--- src/rtl/vc_pop_arbiter_if.sv ---
// Signal bundle between the VC pop arbiter, its two source VC FIFOs and the
// two destination FIFOs D0/D1.
interface vc_pop_arbiter_if #(
    parameter int DATA_WIDTH = 6,
    parameter int CNT_WIDTH  = 8
);
    logic                  empty_fifo_VC0;
    logic                  empty_fifo_VC1;
    logic [DATA_WIDTH-1:0] data_out_VC0;
    logic [DATA_WIDTH-1:0] data_out_VC1;
    logic                  almost_full_D0;
    logic                  almost_full_D1;
    logic                  pop_VC0_fifo;
    logic                  pop_VC1_fifo;
    logic [DATA_WIDTH-1:0] data_D0;
    logic                  push_D0;
    logic [DATA_WIDTH-1:0] data_D1;
    logic                  push_D1;
    logic [CNT_WIDTH-1:0]  count_D0;
    logic [CNT_WIDTH-1:0]  count_D1;
    logic                  active;

    // Arbiter side
    modport master (
        input  empty_fifo_VC0, empty_fifo_VC1, data_out_VC0, data_out_VC1,
        input  almost_full_D0, almost_full_D1,
        output pop_VC0_fifo, pop_VC1_fifo, data_D0, push_D0, data_D1, push_D1,
        output count_D0, count_D1, active
    );

    // FIFO / environment side
    modport slave (
        output empty_fifo_VC0, empty_fifo_VC1, data_out_VC0, data_out_VC1,
        output almost_full_D0, almost_full_D1,
        input  pop_VC0_fifo, pop_VC1_fifo, data_D0, push_D0, data_D1, push_D1,
        input  count_D0, count_D1, active
    );
endinterface

--- src/rtl/vc_pop_arbiter.sv ---
// Read-side engine for VC0/VC1: arbitrates pops with a VC0 burst limit, captures
// the FIFO word one cycle after the pop and routes it to D0/D1 by its dest bit.
module vc_pop_arbiter #(
    parameter int DATA_WIDTH = 6,
    parameter int MAX_BURST  = 4,
    parameter int CNT_WIDTH  = 8
) (
    input  logic             clk,
    input  logic             reset,
    vc_pop_arbiter_if.master bus
);
    localparam int BW = $clog2(MAX_BURST + 1);

    typedef enum logic [1:0] {IDLE, ACTIVE, PAUSE} state_t;

    state_t                state;
    state_t                state_nxt;
    logic                  pause;
    logic                  any_ready;
    logic                  grant_vc0;
    logic                  grant_vc1;
    logic [BW-1:0]         burst_cnt;
    logic                  pend_valid;
    logic                  pend_vc;
    logic [DATA_WIDTH-1:0] rd_word;

    assign pause     = bus.almost_full_D0 | bus.almost_full_D1;
    assign any_ready = !bus.empty_fifo_VC0 || !bus.empty_fifo_VC1;

    always_ff @(posedge clk or negedge reset) begin
        if (!reset) state <= IDLE;
        else        state <= state_nxt;
    end

    // Pops are decided from the same-cycle empty flags so a FIFO holding one
    // word is popped exactly once before its empty flag rises.
    always_comb begin
        state_nxt = state;
        grant_vc0 = 1'b0;
        grant_vc1 = 1'b0;
        case (state)
            IDLE: begin
                if (pause)          state_nxt = PAUSE;
                else if (any_ready) state_nxt = ACTIVE;
            end
            ACTIVE: begin
                if (pause) begin
                    state_nxt = PAUSE;
                end else begin
                    if (!any_ready && !pend_valid) state_nxt = IDLE;
                    if (!bus.empty_fifo_VC1 &&
                        (bus.empty_fifo_VC0 || burst_cnt == BW'(MAX_BURST)))
                        grant_vc1 = 1'b1;
                    else if (!bus.empty_fifo_VC0)
                        grant_vc0 = 1'b1;
                end
            end
            PAUSE: begin
                if (!pause) state_nxt = any_ready ? ACTIVE : IDLE;
            end
            default: state_nxt = IDLE;
        endcase
    end

    assign bus.pop_VC0_fifo = grant_vc0;
    assign bus.pop_VC1_fifo = grant_vc1;
    assign bus.active       = (state == ACTIVE);

    always_ff @(posedge clk or negedge reset) begin
        if (!reset)
            burst_cnt <= '0;
        else if (bus.empty_fifo_VC1 || grant_vc1)
            burst_cnt <= '0;
        else if (grant_vc0 && burst_cnt != BW'(MAX_BURST))
            burst_cnt <= burst_cnt + BW'(1);
    end

    always_ff @(posedge clk or negedge reset) begin
        if (!reset) begin
            pend_valid <= 1'b0;
            pend_vc    <= 1'b0;
        end else begin
            pend_valid <= grant_vc0 | grant_vc1;
            pend_vc    <= grant_vc1;
        end
    end

    // The FIFO word is valid the cycle after the pop; it is routed straight
    // into the destination registers, giving a two-cycle pop-to-push latency.
    assign rd_word = pend_vc ? bus.data_out_VC1 : bus.data_out_VC0;

    always_ff @(posedge clk or negedge reset) begin
        if (!reset) begin
            bus.push_D0  <= 1'b0;
            bus.push_D1  <= 1'b0;
            bus.data_D0  <= '0;
            bus.data_D1  <= '0;
            bus.count_D0 <= '0;
            bus.count_D1 <= '0;
        end else begin
            bus.push_D0 <= pend_valid && !rd_word[DATA_WIDTH-2];
            bus.push_D1 <= pend_valid &&  rd_word[DATA_WIDTH-2];
            if (pend_valid && !rd_word[DATA_WIDTH-2]) begin
                bus.data_D0  <= rd_word;
                bus.count_D0 <= bus.count_D0 + CNT_WIDTH'(1);
            end
            if (pend_valid && rd_word[DATA_WIDTH-2]) begin
                bus.data_D1  <= rd_word;
                bus.count_D1 <= bus.count_D1 + CNT_WIDTH'(1);
            end
        end
    end
endmodule

--- src/flat_wrapper.sv ---
// flat-port wrapper written by rule: the top's interface ports become plain ports
module vc_pop_arbiter_flat 
#(
    parameter int DATA_WIDTH = 6,
    parameter int MAX_BURST  = 4,
    parameter int CNT_WIDTH  = 8
)
  (clk, reset, bus_empty_fifo_VC0, bus_empty_fifo_VC1, bus_data_out_VC0, bus_data_out_VC1, bus_almost_full_D0, bus_almost_full_D1, bus_pop_VC0_fifo, bus_pop_VC1_fifo, bus_data_D0, bus_push_D0, bus_data_D1, bus_push_D1, bus_count_D0, bus_count_D1, bus_active);
  vc_pop_arbiter_if #(.DATA_WIDTH(DATA_WIDTH), .CNT_WIDTH(CNT_WIDTH)) bus_i ();
  input  logic clk;
  input  logic reset;
  input wire logic [$bits(bus_i.empty_fifo_VC0)-1:0] bus_empty_fifo_VC0;
  input wire logic [$bits(bus_i.empty_fifo_VC1)-1:0] bus_empty_fifo_VC1;
  input wire logic [$bits(bus_i.data_out_VC0)-1:0] bus_data_out_VC0;
  input wire logic [$bits(bus_i.data_out_VC1)-1:0] bus_data_out_VC1;
  input wire logic [$bits(bus_i.almost_full_D0)-1:0] bus_almost_full_D0;
  input wire logic [$bits(bus_i.almost_full_D1)-1:0] bus_almost_full_D1;
  output wire logic [$bits(bus_i.pop_VC0_fifo)-1:0] bus_pop_VC0_fifo;
  output wire logic [$bits(bus_i.pop_VC1_fifo)-1:0] bus_pop_VC1_fifo;
  output wire logic [$bits(bus_i.data_D0)-1:0] bus_data_D0;
  output wire logic [$bits(bus_i.push_D0)-1:0] bus_push_D0;
  output wire logic [$bits(bus_i.data_D1)-1:0] bus_data_D1;
  output wire logic [$bits(bus_i.push_D1)-1:0] bus_push_D1;
  output wire logic [$bits(bus_i.count_D0)-1:0] bus_count_D0;
  output wire logic [$bits(bus_i.count_D1)-1:0] bus_count_D1;
  output wire logic [$bits(bus_i.active)-1:0] bus_active;
  assign bus_i.empty_fifo_VC0 = bus_empty_fifo_VC0;
  assign bus_i.empty_fifo_VC1 = bus_empty_fifo_VC1;
  assign bus_i.data_out_VC0 = bus_data_out_VC0;
  assign bus_i.data_out_VC1 = bus_data_out_VC1;
  assign bus_i.almost_full_D0 = bus_almost_full_D0;
  assign bus_i.almost_full_D1 = bus_almost_full_D1;
  assign bus_pop_VC0_fifo = bus_i.pop_VC0_fifo;
  assign bus_pop_VC1_fifo = bus_i.pop_VC1_fifo;
  assign bus_data_D0 = bus_i.data_D0;
  assign bus_push_D0 = bus_i.push_D0;
  assign bus_data_D1 = bus_i.data_D1;
  assign bus_push_D1 = bus_i.push_D1;
  assign bus_count_D0 = bus_i.count_D0;
  assign bus_count_D1 = bus_i.count_D1;
  assign bus_active = bus_i.active;
  vc_pop_arbiter #(.DATA_WIDTH(DATA_WIDTH), .MAX_BURST(MAX_BURST), .CNT_WIDTH(CNT_WIDTH)) u_core (.clk(clk), .reset(reset), .bus(bus_i));
endmodule
--- config.mk ---
export PLATFORM = asap7
export DESIGN_NAME = vc_pop_arbiter_flat
export DESIGN_NICKNAME = d
export VERILOG_FILES = /design/src/rtl/vc_pop_arbiter_if.sv /design/src/rtl/vc_pop_arbiter.sv /design/src/flat_wrapper.sv
export SDC_FILE = /design/constraint.sdc
export NUM_CORES = 1
export LEC_CHECK = 0
export ABC_AREA = 1
export BUFFER_PORTS_ARGS = -buffer_cell BUFx4_ASAP7_75t_R
export CAP_MARGIN = 20
export CORE_UTILIZATION = 50
export CORNER = BC
export CTS_BUF_LIST = BUFx2_ASAP7_75t_R BUFx4_ASAP7_75t_R BUFx8_ASAP7_75t_R
export CTS_CLUSTER_DIAMETER = 40
export CTS_CLUSTER_SIZE = 12
export DETAILED_ROUTE_END_ITERATION = 16
export PLACE_DENSITY = 0.76
export SYNTH_ARGS = -nofsm -noshare
export SYNTH_HDL_FRONTEND = slang
export SYNTH_SLANG_ARGS = --single-unit
--- constraint.sdc ---
# times in ps, capacitances in fF
create_clock -name clk -period 170 [get_ports clk]
set_input_delay 17 -clock clk [delete_from_list [all_inputs] [get_ports clk]]
set_output_delay 17 -clock clk [all_outputs]
set_load 2 [all_outputs]
* Yosys cells after proc, flatten, opt, wreduce, memory -nomap -nowiden
Index checks and enable logic that the tools add are counted.
** Word-level totals
- Register bits :: 37
- Output and inout port bits :: 33
** Operators by class
- Bitwise operators :: 2
- $add $sub $neg :: 3
- Reduce and logical (&&, ||, !) cells :: 16
- Eq/ne operators :: 7
- Muxes and demuxes :: 17
** Operators with widths (count)
- adder 8 x 1 -> 8 bit, second input constant :: 2
- two-way mux 2 bit :: 5
- two-way mux 1 bit :: 8
- two-way mux 3 bit :: 2
- two-way mux 6 bit :: 1
- != test 3 x 1 -> 1 bit, second input constant :: 2
- one-hot mux 2 bit (3 select lines) :: 1
- logical AND 1 bit :: 5
- logical NOT 1 bit :: 5
- adder 3 x 1 -> 3 bit, second input constant :: 1
- equality test 3 bit, second input constant :: 1
- logical OR 1 bit :: 3
- != test 3 bit, second input constant :: 1
- AND reduction 3 bit :: 1
- equality test 2 x 1 -> 1 bit, second input constant :: 1
- equality test 2 bit, second input constant :: 1
- logical NOT 2 bit :: 1
- != test 2 bit, second input constant :: 1
- OR 1 bit :: 2
- nonzero test 2 bit :: 1

* Depth between registers and ports, before layout
Gate-level depths: netlist (run 1).
- Depth after elaboration :: 9
- Mapped depth :: 7

* Worst setup path after synthesis (run 1)
No wires, ideal clock.
- Kind :: reg-to-reg
- Start :: register u_core.pend_vc
- End :: register u_core.bus.count_D1[5] (netlist name)
- Arrival :: 148.7 ps
- Period minus slack after synthesis :: 163.4 ps
- Buffers on the path :: 0
- Required time :: 155.3 ps
- Cell stages (with the launch flop) :: 6
- Setup slack :: 6.6 ps
- Cell sequence :: DFFASRHQNx1 INVx1 NAND2x1 AOI21x1 NAND3x1 XOR2x2
** On the way
- Word-level cells in the longest chain between the ends :: 2
** RTL lines
- start: declaration :: RTL line vc_pop_arbiter.sv:24 : logic pend_vc;
- start signal: assignment :: RTL line vc_pop_arbiter.sv:84 : pend_vc <= grant_vc1;
- two-way mux 6 bit :: RTL line vc_pop_arbiter.sv:90 : assign rd_word = pend_vc ? bus.data_out_VC1 : bus.data_out_VC0;
- logical AND 1 bit :: RTL line vc_pop_arbiter.sv:107 : if (pend_valid && rd_word[DATA_WIDTH-2]) begin
No other way between the ends.
A chain may end at the register's enable or synchronous reset.

* Final worst setup path (run 1)
- Start :: register u_core.burst_cnt[0]
- End :: output port bus_pop_VC0_fifo
** On the way
- Word-level cells in the longest chain between the ends :: 6
** RTL lines
- start: declaration :: RTL line vc_pop_arbiter.sv:22 : logic [BW-1:0] burst_cnt;
- start signal: assignment :: RTL line vc_pop_arbiter.sv:75 : burst_cnt <= burst_cnt + BW'(1);
- equality test 3 bit :: RTL line vc_pop_arbiter.sv:52 : (bus.empty_fifo_VC0 || burst_cnt == BW'(MAX_BURST)))
- logical OR 1 bit :: RTL line vc_pop_arbiter.sv:52
- logical AND 1 bit :: RTL line vc_pop_arbiter.sv:51 : if (!bus.empty_fifo_VC1 &&
- two-way mux 1 bit :: RTL line vc_pop_arbiter.sv:51
- two-way mux 1 bit :: RTL line vc_pop_arbiter.sv:47 : if (pause) begin
- two-way mux 1 bit :: RTL line vc_pop_arbiter.sv:41 : case (state)
- end: declaration :: RTL line flat_wrapper.sv:18 : output wire logic [$bits(bus_i.pop_VC0_fifo)-1:0] bus_pop_VC0_fifo;
No other way between the ends.

==> run metrics, run 1 <==
Multi-input gate area 12.2 sq um; Post-Place Cell Area around 37 sq um; status finished with violations; RSZ-0062 raised after global routing true; Nets roughly 330; Setup Skew about 3.5 ps; Setup TNS Final -6.50 ps; Routed wire per std cell 1.36 um; RR Startpoint u_core.pend_vc$_DFF_PN0_; final worst slack -6.34 ps; Total Routed Length approximately 500 um; first-pass GRT wire length 844 um; TritonCTS clock tree built; vias in the first global route 1,994; failing checks setup timing; synthesis-stage register bit count 37; die area just over 90 sq um; placed cells around 350; number of stages on the worst setup path 5; post-layout util 0.721; CP Cell Sequence NAND2x1 > OAI21x1 > NAND2x1 > AND3x1 > BUFx4f; Die Y about 9.6 um; min-delay worst type primary input to flip-flop; most frequent cells in the layout BUFx4 (48), INVx1 (43), DFFASRHQNx1 (37), TIEHIx1 (37), NOR2x1 (29); Buf/Inv on CP 1; part of the cycle the worst path needs 1.04; CTS sink count 37; Max Freq roughly 5700 MHz; Starting Density 0.524; Post-Synthesis Cells ~200; cell mode on critical path NAND2x1; Seq. cell area 14.0 sq um; Max stage delay on crit path roughly 48 ps; I/O Buffers 50; post-route minimum period about 180 ps; Die Wd 9.57 um; Mean Syn Cell Area between 0.1 and 0.15 sq um; layout cell share with drive strength beyond 1 0.354; startpoint types flip-flop; Pint around 780 uW; flop2flop setup slack 4 ps; switching power 409 uW; fillers between 200 and 300; HP Start bus_almost_full_D1; switching share of total power 0.343; Seq pwr share 0.408; final cell count without fillers 370; Total GRT Usage 0.0725; DP HPWL about 400 um; largest delay contributor family on the critical path simple AND/OR/NAND/NOR gates; worst setup path startpoint u_core.burst_cnt[0]$_DFFE_PN0P_; root buffer cell BUFx2; Critical Path AT around 160 ps; worst r2r path cells 6; Synth-to-Final Area Change 37.7%; Logic pwr share 0.447; most common cell after layout, fill and taps aside BUFx4; CP endpoint kind primary output; RD Place Congestion 0.538; Worst Setup Path Type flip-flop to primary output; crit path max fanout 2; pwr/cell area ~30,000 nW/um^2; Skew-Pair Late Insertion Delay between 30 and 40 ps; Leak Pwr about 23 nW; Max VDD drop between 6 and 7 mV; drt via density around 5.3; # DRC 0; Cell Area, Synth roughly 29 sq um; CTS H-Tree Depth 2; total clock buffers created by CTS 5; Final Instance Area ~39 sq um; remaining antenna violation count 0; Power Total roughly 1.2 mW; Clk pwr share 0.145; aggregate global routing overflow 0; Yosys warning count 1; Max Transition Viols Final 0; worst rel slew slack 0.769; largest net degree at the start of global routing 37; 1st-pass router iterations 2; FP Rows 27; maximum clock path buffer count 2; Worst Hold Path Cells 3; library cells used by synthesis 21; Critical Path RT 153 ps; 1st-iter DRT viols 26; slew at the pin closest to its max-slew limit ~74 ps; post-synthesis sequential area ratio 0.489; Max Cap Viol 0; number of diodes 0; Crit-path slowest cell DFFASRHQNx1; CORE AREA about 55 sq um; Ports 51; CTS clk-pin slew, worst paths between 20 and 25 ps; # setup viols final 2; Via Count 1,960; hold violation count in the final report 0
## cells in the mapped netlist
cell / instances / share of area
OAI22x1: 1 / 0.0051
INVx2: 2 / 0.0041
NAND2x1: 18 / 0.055
DFFASRHQNx1: 37 / 0.49
AND2x2: 8 / 0.024
BUFx6f: 3 / 0.015
INVx1: 44 / 0.067
NAND3x1: 4 / 0.022
NOR2x2: 2 / 0.010
OAI21x1: 7 / 0.028
AND3x1: 1 / 0.0031
TIEHIx1: 1 / 0.0015
XOR2x2: 9 / 0.050
NOR2x1: 29 / 0.089
OA21x2: 3 / 0.011
AO21x1: 14 / 0.043
NOR3x1: 3 / 0.017
OR4x1: 3 / 0.011
AOI21x1: 8 / 0.033
XNOR2x2: 2 / 0.011
AO21x2: 3 / 0.011
## power by group through the flow
stage	Combinational [mW]	Clock, mW	Sequential (mW)
5_1_grt	0.557	0.183	0.491
3_5_place_dp	0.514	0	0.497
2_1_floorplan	0.313	0	0.488
4_1_cts	0.535	0.177	0.487
3_3_place_gp	0.508	0	0.496
6_report	0.533	0.173	0.486
## sequential cells by signal, summed over array words and instances, names as in the netlist
signal	cells
u_core.bus.count_D0	8
u_core.bus.count_D1	8
u_core.bus.data_D0	6
u_core.bus.data_D1	6
u_core.burst_cnt	3
u_core.state	2
u_core.bus.push_D0	1
u_core.bus.push_D1	1
u_core.pend_valid	1
u_core.pend_vc	1
## metrics by stage
step / hold WS, ps / setup slack, ps
4_1_cts: 1.79 / -8.01
3_3_place_gp: 30.5 / 7.62
6_report: 2.81 / -6.34
2_1_floorplan: 0.0965 / 6.62
5_1_grt: 3.29 / -11.0
3_5_place_dp: 30.6 / 4.41
## routing by layer
layer	GRT usage	vias up	routed length [um]
M7	0	-	0
M6	0	0	0
M3	0.151	108	261
M2	0.143	1023	168
M4	0.0358	33	52
M5	0.0240	0	21
M1	-	796	-
## final cells by class
cell class | count | share of cell area
sequential | 37 | 0.355
multi-input combinational | 115 | 0.308
timing repair buffer | 74 | 0.188
inverter | 46 | 0.0521
tie | 37 | 0.0410
tap | 54 | 0.0399
clock buffer | 7 | 0.0155
## timing repair
item,4_1_cts,5_1_grt
setup endpoints to repair,2,8
pin swaps,4,2
endpoints found under the hold margin,39,0
gates resized for setup,3,3
setup buffers,6,5
hold buffers,4,0
## worst reg2reg max path, stage by stage, from the launching register on
cell,delay (ps)
DFFASRHQNx1,52
BUFx6f,20
NOR2x2,10
INVx2,6
AOI21x1,22
NAND2x1,19
XOR2x2,28
## logic make-up (layout without fill, tap and decap cells)
| logic type | after synthesis | after routing | share of synthesized area |
|---|---|---|---|
| AOI/OAI and AO/OA | 36 | 36 | 0.130 |
| xor gates and xnor gates | 11 | 11 | 0.0615 |
| buffers and inverters | 49 | 127 | 0.0865 |
| DFF | 37 | 37 | 0.489 |
| other | 1 | 37 | 0.00153 |
| and+or+nand+nor | 68 | 68 | 0.231 |
## path summary, 6_finish.rpt
| check | end |
|---|---|
| max | bus_pop_VC0_fifo |
| min | u_core.state[1]$_DFFE_PN0P_ |
| max reg2reg | u_core.bus.count_D0[2]$_DFFE_PN0P_ |
| min reg2reg | u_core.bus.data_D1[4]$_DFFE_PN0P_ |
| max in group asynchronous | u_core.bus.count_D0[4]$_DFFE_PN0P_ |
| min in group asynchronous | u_core.bus.count_D0[3]$_DFFE_PN0P_ |
No activity file was read; power rests on OpenSTA's default activity.
==> inputs of run 2 (changes only) <==
- CTS_BUF_LIST: BUFx2_ASAP7_75t_R BUFx4_ASAP7_75t_R BUFx8_ASAP7_75t_R -> BUFx2_ASAP7_75t_R
- PLACE_DENSITY: 0.76 -> unset
- PLACE_DENSITY_LB_ADDON: unset -> 0.12
==> run 2 against run 1 <==
The flow still finishes with violations (setup timing). Routed wire length shrank 2.6%. Maximum frequency grew 0.54%. Power shrank 1.9%. Largest power group unchanged.
==> run metrics, run 2 (synthesis results as in run 1) <==
Die Wd about 9.6 um; die area 91.6 sq um; startpoint types flip-flop; vias in the first global route a little under 2,000; Max Transition Viols Final 0; most frequent cells in the layout BUFx4 (48), INVx1 (43), DFFASRHQNx1 (37), TIEHIx1 (37), NOR2x1 (29); RD Place Congestion around 0.56; Leak Pwr about 22 nW; CTS clk-pin slew, worst paths 25 ps; FP Rows 27; CP Cell Sequence NAND2x1 > OAI21x1 > NAND2x1 > AND3x1 > BUFx4f; Nets 330; post-route minimum period about 180 ps; remaining antenna violation count 0; Via Count 1,997; CTS sink count 37; pwr/cell area about 30,000 nW/um^2; Power Total roughly 1.2 mW; Worst Setup Path Type flip-flop to primary output; Die Y around 9.6 um; CORE AREA around 55 sq um; Total GRT Usage 0.0718; slew at the pin closest to its max-slew limit 51.7 ps; Synth-to-Final Area Change 35.7%; min-delay worst type primary input to flip-flop; largest net degree at the start of global routing 26; Critical Path RT approximately 150 ps; TritonCTS clock tree built; Max Freq 5700 MHz; drt via density between 5 and 6; uppermost layer routed M5; CTS H-Tree Depth 2; RSZ-0062 raised after global routing true; root buffer cell BUFx2; crit path max fanout 2; part of the cycle the worst path needs 1.03; # DRC 0; 1st-iter DRT viols 32; failing checks setup timing; Post-Place Cell Area between 30 and 40 sq um; Max Cap Viol 0; most common cell after layout, fill and taps aside BUFx4; DP HPWL between 300 and 400 um; CP endpoint kind primary output; M4 Wirelength around 43 um; Largest regs u_core.bus.count_D0 (8), u_core.bus.count_D1 (8); largest delay contributor family on the critical path simple AND/OR/NAND/NOR gates; maximum clock path buffer count 2; hold violation count in the final report 0; Critical Path AT 158 ps; status finished with violations; Routed wire per std cell around 1.3 um; placed cells approximately 350; number of diodes 0; Crit-path slowest cell DFFASRHQNx1; Ports 51; Total Routed Length approximately 490 um; first-pass GRT wire length 831 um; final worst slack -5.40 ps; M3 wire length about 240 um; Max VDD drop 7.02 mV; Skew-Pair Late Insertion Delay 38 ps; final cell count without fillers around 370; Setup Skew just under 3 ps; layout cell share with drive strength beyond 1 0.348; Fin Hold WS around 1.3 ps; 1st-pass router iterations 3; worst rel slew slack 0.838; aggregate global routing overflow 0; # setup viols final 1; I/O Buffers 50; Starting Density 0.524; Final Instance Area 38.9 sq um; Max stage delay on crit path around 48 ps; cell mode on critical path NAND2x1; fillers ~310; Buf/Inv on CP 1; WL M2 about 170 um; total clock buffers created by CTS 5
## run 2: what timing repair did
action / 4_1_cts / 5_1_grt
resized for setup: 5 / 2
setup buffers: 5 / 1
setup endpoints to repair: 4 / 10
endpoints found under the hold margin: 39 / 0
pin swaps: 6 / 4
hold buffers: 4 / 0
gates cloned: 0 / 0
## run 2: layout make-up
type	count	area, sq um	share of cell area
sequential	37	14.0	0.361
tap	54	1.57	0.0405
clock inverter	3	0.175	0.00450
timing repair buffer	70	6.91	0.178
multi-input combinational	115	12.2	0.313
clock buffer	5	0.365	0.00937
tie	37	1.62	0.0416
inverter	46	2.06	0.0528
## run 2: worst register-to-register path, stage by stage, from the launching register on
cell         delay, ps
DFFASRHQNx1         49
BUFx3               23
NOR2x2              11
INVx2                6
AOI21x1             21
NAND2x1             19
XOR2x2              28
## run 2: worst paths after layout
kind,to,cells after the start,slack [ps],startpoint
max,bus_pop_VC0_fifo,5,-5,u_core.burst_cnt[0]$_DFFE_PN0P_
min,u_core.state[1]$_DFFE_PN0P_,3,1,bus_almost_full_D1
max reg2reg,u_core.bus.count_D0[2]$_DFFE_PN0P_,6,2,u_core.pend_vc$_DFF_PN0_
min reg2reg,u_core.bus.data_D1[4]$_DFFE_PN0P_,1,39,u_core.bus.data_D1[4]$_DFFE_PN0P_
max in group asynchronous,u_core.bus.count_D1[2]$_DFFE_PN0P_,4,117,reset
min in group asynchronous,u_core.bus.count_D0[6]$_DFFE_PN0P_,3,7,reset
## run 2: report_power, final
group	leakage (nW)	switching, mW	internal [mW]	total [mW]
sequential	4.27	0.0796	0.407	0.487
clock	0.315	0.111	0.0458	0.157
combinational	17.3	0.225	0.301	0.526
total	21.9	0.416	0.754	1.17
## run 2: per-layer routing
layer  GRT usage  vias to the layer above
M1             -                      789
M2         0.144                     1080
M3         0.147                       93
M4        0.0317                       35
M5        0.0288                        0
M6             0                        0
M7             0                        -
## run 2: stage by stage
stage	setup WS, ps	TNS [ps]	utilization
floorplan	6.62	0	-
CTS	-8.50	-10.9	0.708
global placement	6.91	0	0.683
detailed placement	3.83	0	0.683
global route	-12.9	-25.1	0.711
finish	-5.40	-5.40	0.711
==> inputs of run 3 (changes only) <==
- clock period: 170 -> 190 ps (I/O delays scaled with it)
==> run 3 against run 2 <==
Clock skew grew 0.51 ps. Clock power is 9% lower. Largest cell class unchanged. Non-clock buffer count shrank 5. The flow now finishes without violations.
==> run metrics, run 3 (synthesis results as in run 1) <==
slew at the pin closest to its max-slew limit between 60 and 70 ps; Skew-Pair Late Insertion Delay between 30 and 40 ps; Max Cap Viol 0; RSZ-0062 raised after global routing true; Nets 325; final cell count without fillers around 360; TritonCTS clock tree built; Die Y about 9.6 um; startpoint types flip-flop; I/O Buffers 50; fillers ~320; aggregate global routing overflow 0; DP HPWL 373 um; FP Rows 27; Fin Hold WS 2.48 ps; 1st-pass router iterations 3; most common cell after layout, fill and taps aside BUFx4; Die Wd between 9 and 10 um; placed cells between 300 and 400; Ports 51; M4 Usage GRT 0.0317; pwr/cell area about 27,000 nW/um^2; Largest regs u_core.bus.count_D0 (8), u_core.bus.count_D1 (8); Routed wire per std cell around 1.3 um; Seq. cell area 14.0 sq um; # DRC 0; Via Count between 1,500 and 2,000; min-delay worst type primary input to flip-flop; hold violation count in the final report 0; Total GRT Usage 0.0697; Critical Path RT around 170 ps; layout cell share with drive strength beyond 1 0.334; largest net degree at the start of global routing 38; root buffer cell BUFx2; CTS clk-pin slew, worst paths approximately 23 ps; first-pass GRT wire length about 800 um; most frequent cells in the layout BUFx4 (49), INVx1 (44), DFFASRHQNx1 (37), TIEHIx1 (37), NOR2x1 (29); CTS sink count 37; part of the cycle the worst path needs 0.969; Starting Density 0.524; post-route minimum period about 180 ps; number of diodes 0; M3 Usage GRT 0.135; drt via density about 5.3; worst rel slew slack 0.784; Place WS 23.5 ps; Multi-input gate area approximately 12 sq um; RD Place Congestion roughly 0.56; Total Routed Length roughly 470 um; Max Freq between 5000 and 6000 MHz; crit path max fanout 3; Critical Path AT around 170 ps; status finished clean; Synth-to-Final Area Change 33.9%; Max VDD drop about 6.1 mV; Worst Setup Path Type flip-flop to primary output; CP endpoint kind primary output; maximum clock path buffer count 2; die area 91.6 sq um; post-layout util 0.702; 1st-iter DRT viols 30; global route hottest layer M2; CORE AREA between 50 and 60 sq um; Leak Pwr 21.2 nW; final worst slack between 5 and 6 ps; # setup viols final 0; remaining antenna violation count 0; total clock buffers created by CTS 5; Max Transition Viols Final 0; Setup Skew around 3.5 ps; vias in the first global route ~1,900; CTS H-Tree Depth 2; GRT M2 Usage 0.145
==> run 3: layer usage <==
layer | wire [um] | vias up
M1 | - | 779
M2 | 164 | 996
M3 | 226 | 100
M4 | 46 | 35
M5 | 31 | 0
M6 | 0 | 0
M7 | 0 | -
==> run 3: final timing paths <==
check | startpoint | endpoint | slack (ps) | depth (start not counted)
setup / recovery | u_core.burst_cnt[1]$_DFFE_PN0P_ | bus_pop_VC0_fifo | 6 | 5
hold / removal | bus_empty_fifo_VC1 | u_core.burst_cnt[0]$_DFFE_PN0P_ | 2 | 3
setup reg to reg | u_core.pend_vc$_DFF_PN0_ | u_core.bus.data_D0[2]$_DFFE_PN0P_ | 20 | 7
hold reg to reg | u_core.bus.data_D1[4]$_DFFE_PN0P_ | u_core.bus.data_D1[4]$_DFFE_PN0P_ | 38 | 1
max in group asynchronous | reset | u_core.bus.push_D0$_DFF_PN0_ | 157 | 3
min in group asynchronous | reset | u_core.bus.count_D0[7]$_DFFE_PN0P_ | 11 | 3
==> run 3: metrics by stage <==
stage / total power [mW] / area, sq um / setup TNS (ps)
after CTS: 1.04 / 38.0 / 0
after global routing: 1.08 / 38.4 / -1.82
final: 1.04 / 38.4 / 0
after detailed placement: 0.893 / 37.0 / 0
after floorplan: 0.717 / 30.2 / 0
after global placement: 0.889 / 37.0 / 0
==> run 3: power by group <==
group	switching [mW]	internal [mW]	total, mW
Clock	0.0971	0.0458	0.143
Combinational	0.200	0.264	0.464
Sequential	0.0717	0.364	0.436
==> run 3: critical path, cell delays in order, from the launching register on <==
cell	delay (ps)
DFFASRHQNx1	49
NAND2x1	15
OAI21x1	13
NAND2x1	16
AND3x1	20
BUFx4f	14
==> run 3: layout make-up <==
cell class | count | area share
clock inverters | 2 | 0.00304
multi-input cells | 115 | 0.317
tie cells | 37 | 0.0422
clock buffers | 6 | 0.0114
repair buffers | 65 | 0.167
flip-flops and latches | 37 | 0.365
well taps | 54 | 0.0410
inverters | 46 | 0.0532
==> run 3: what timing repair did <==
action / in CTS / in global routing
hold buffers: 1 / 1
endpoints found under the setup margin: 2 / 2
hold endpoints to repair: 37 / 1
pin swaps: 1 / 4
setup buffers: 3 / 4
resized for setup: 1 / 1
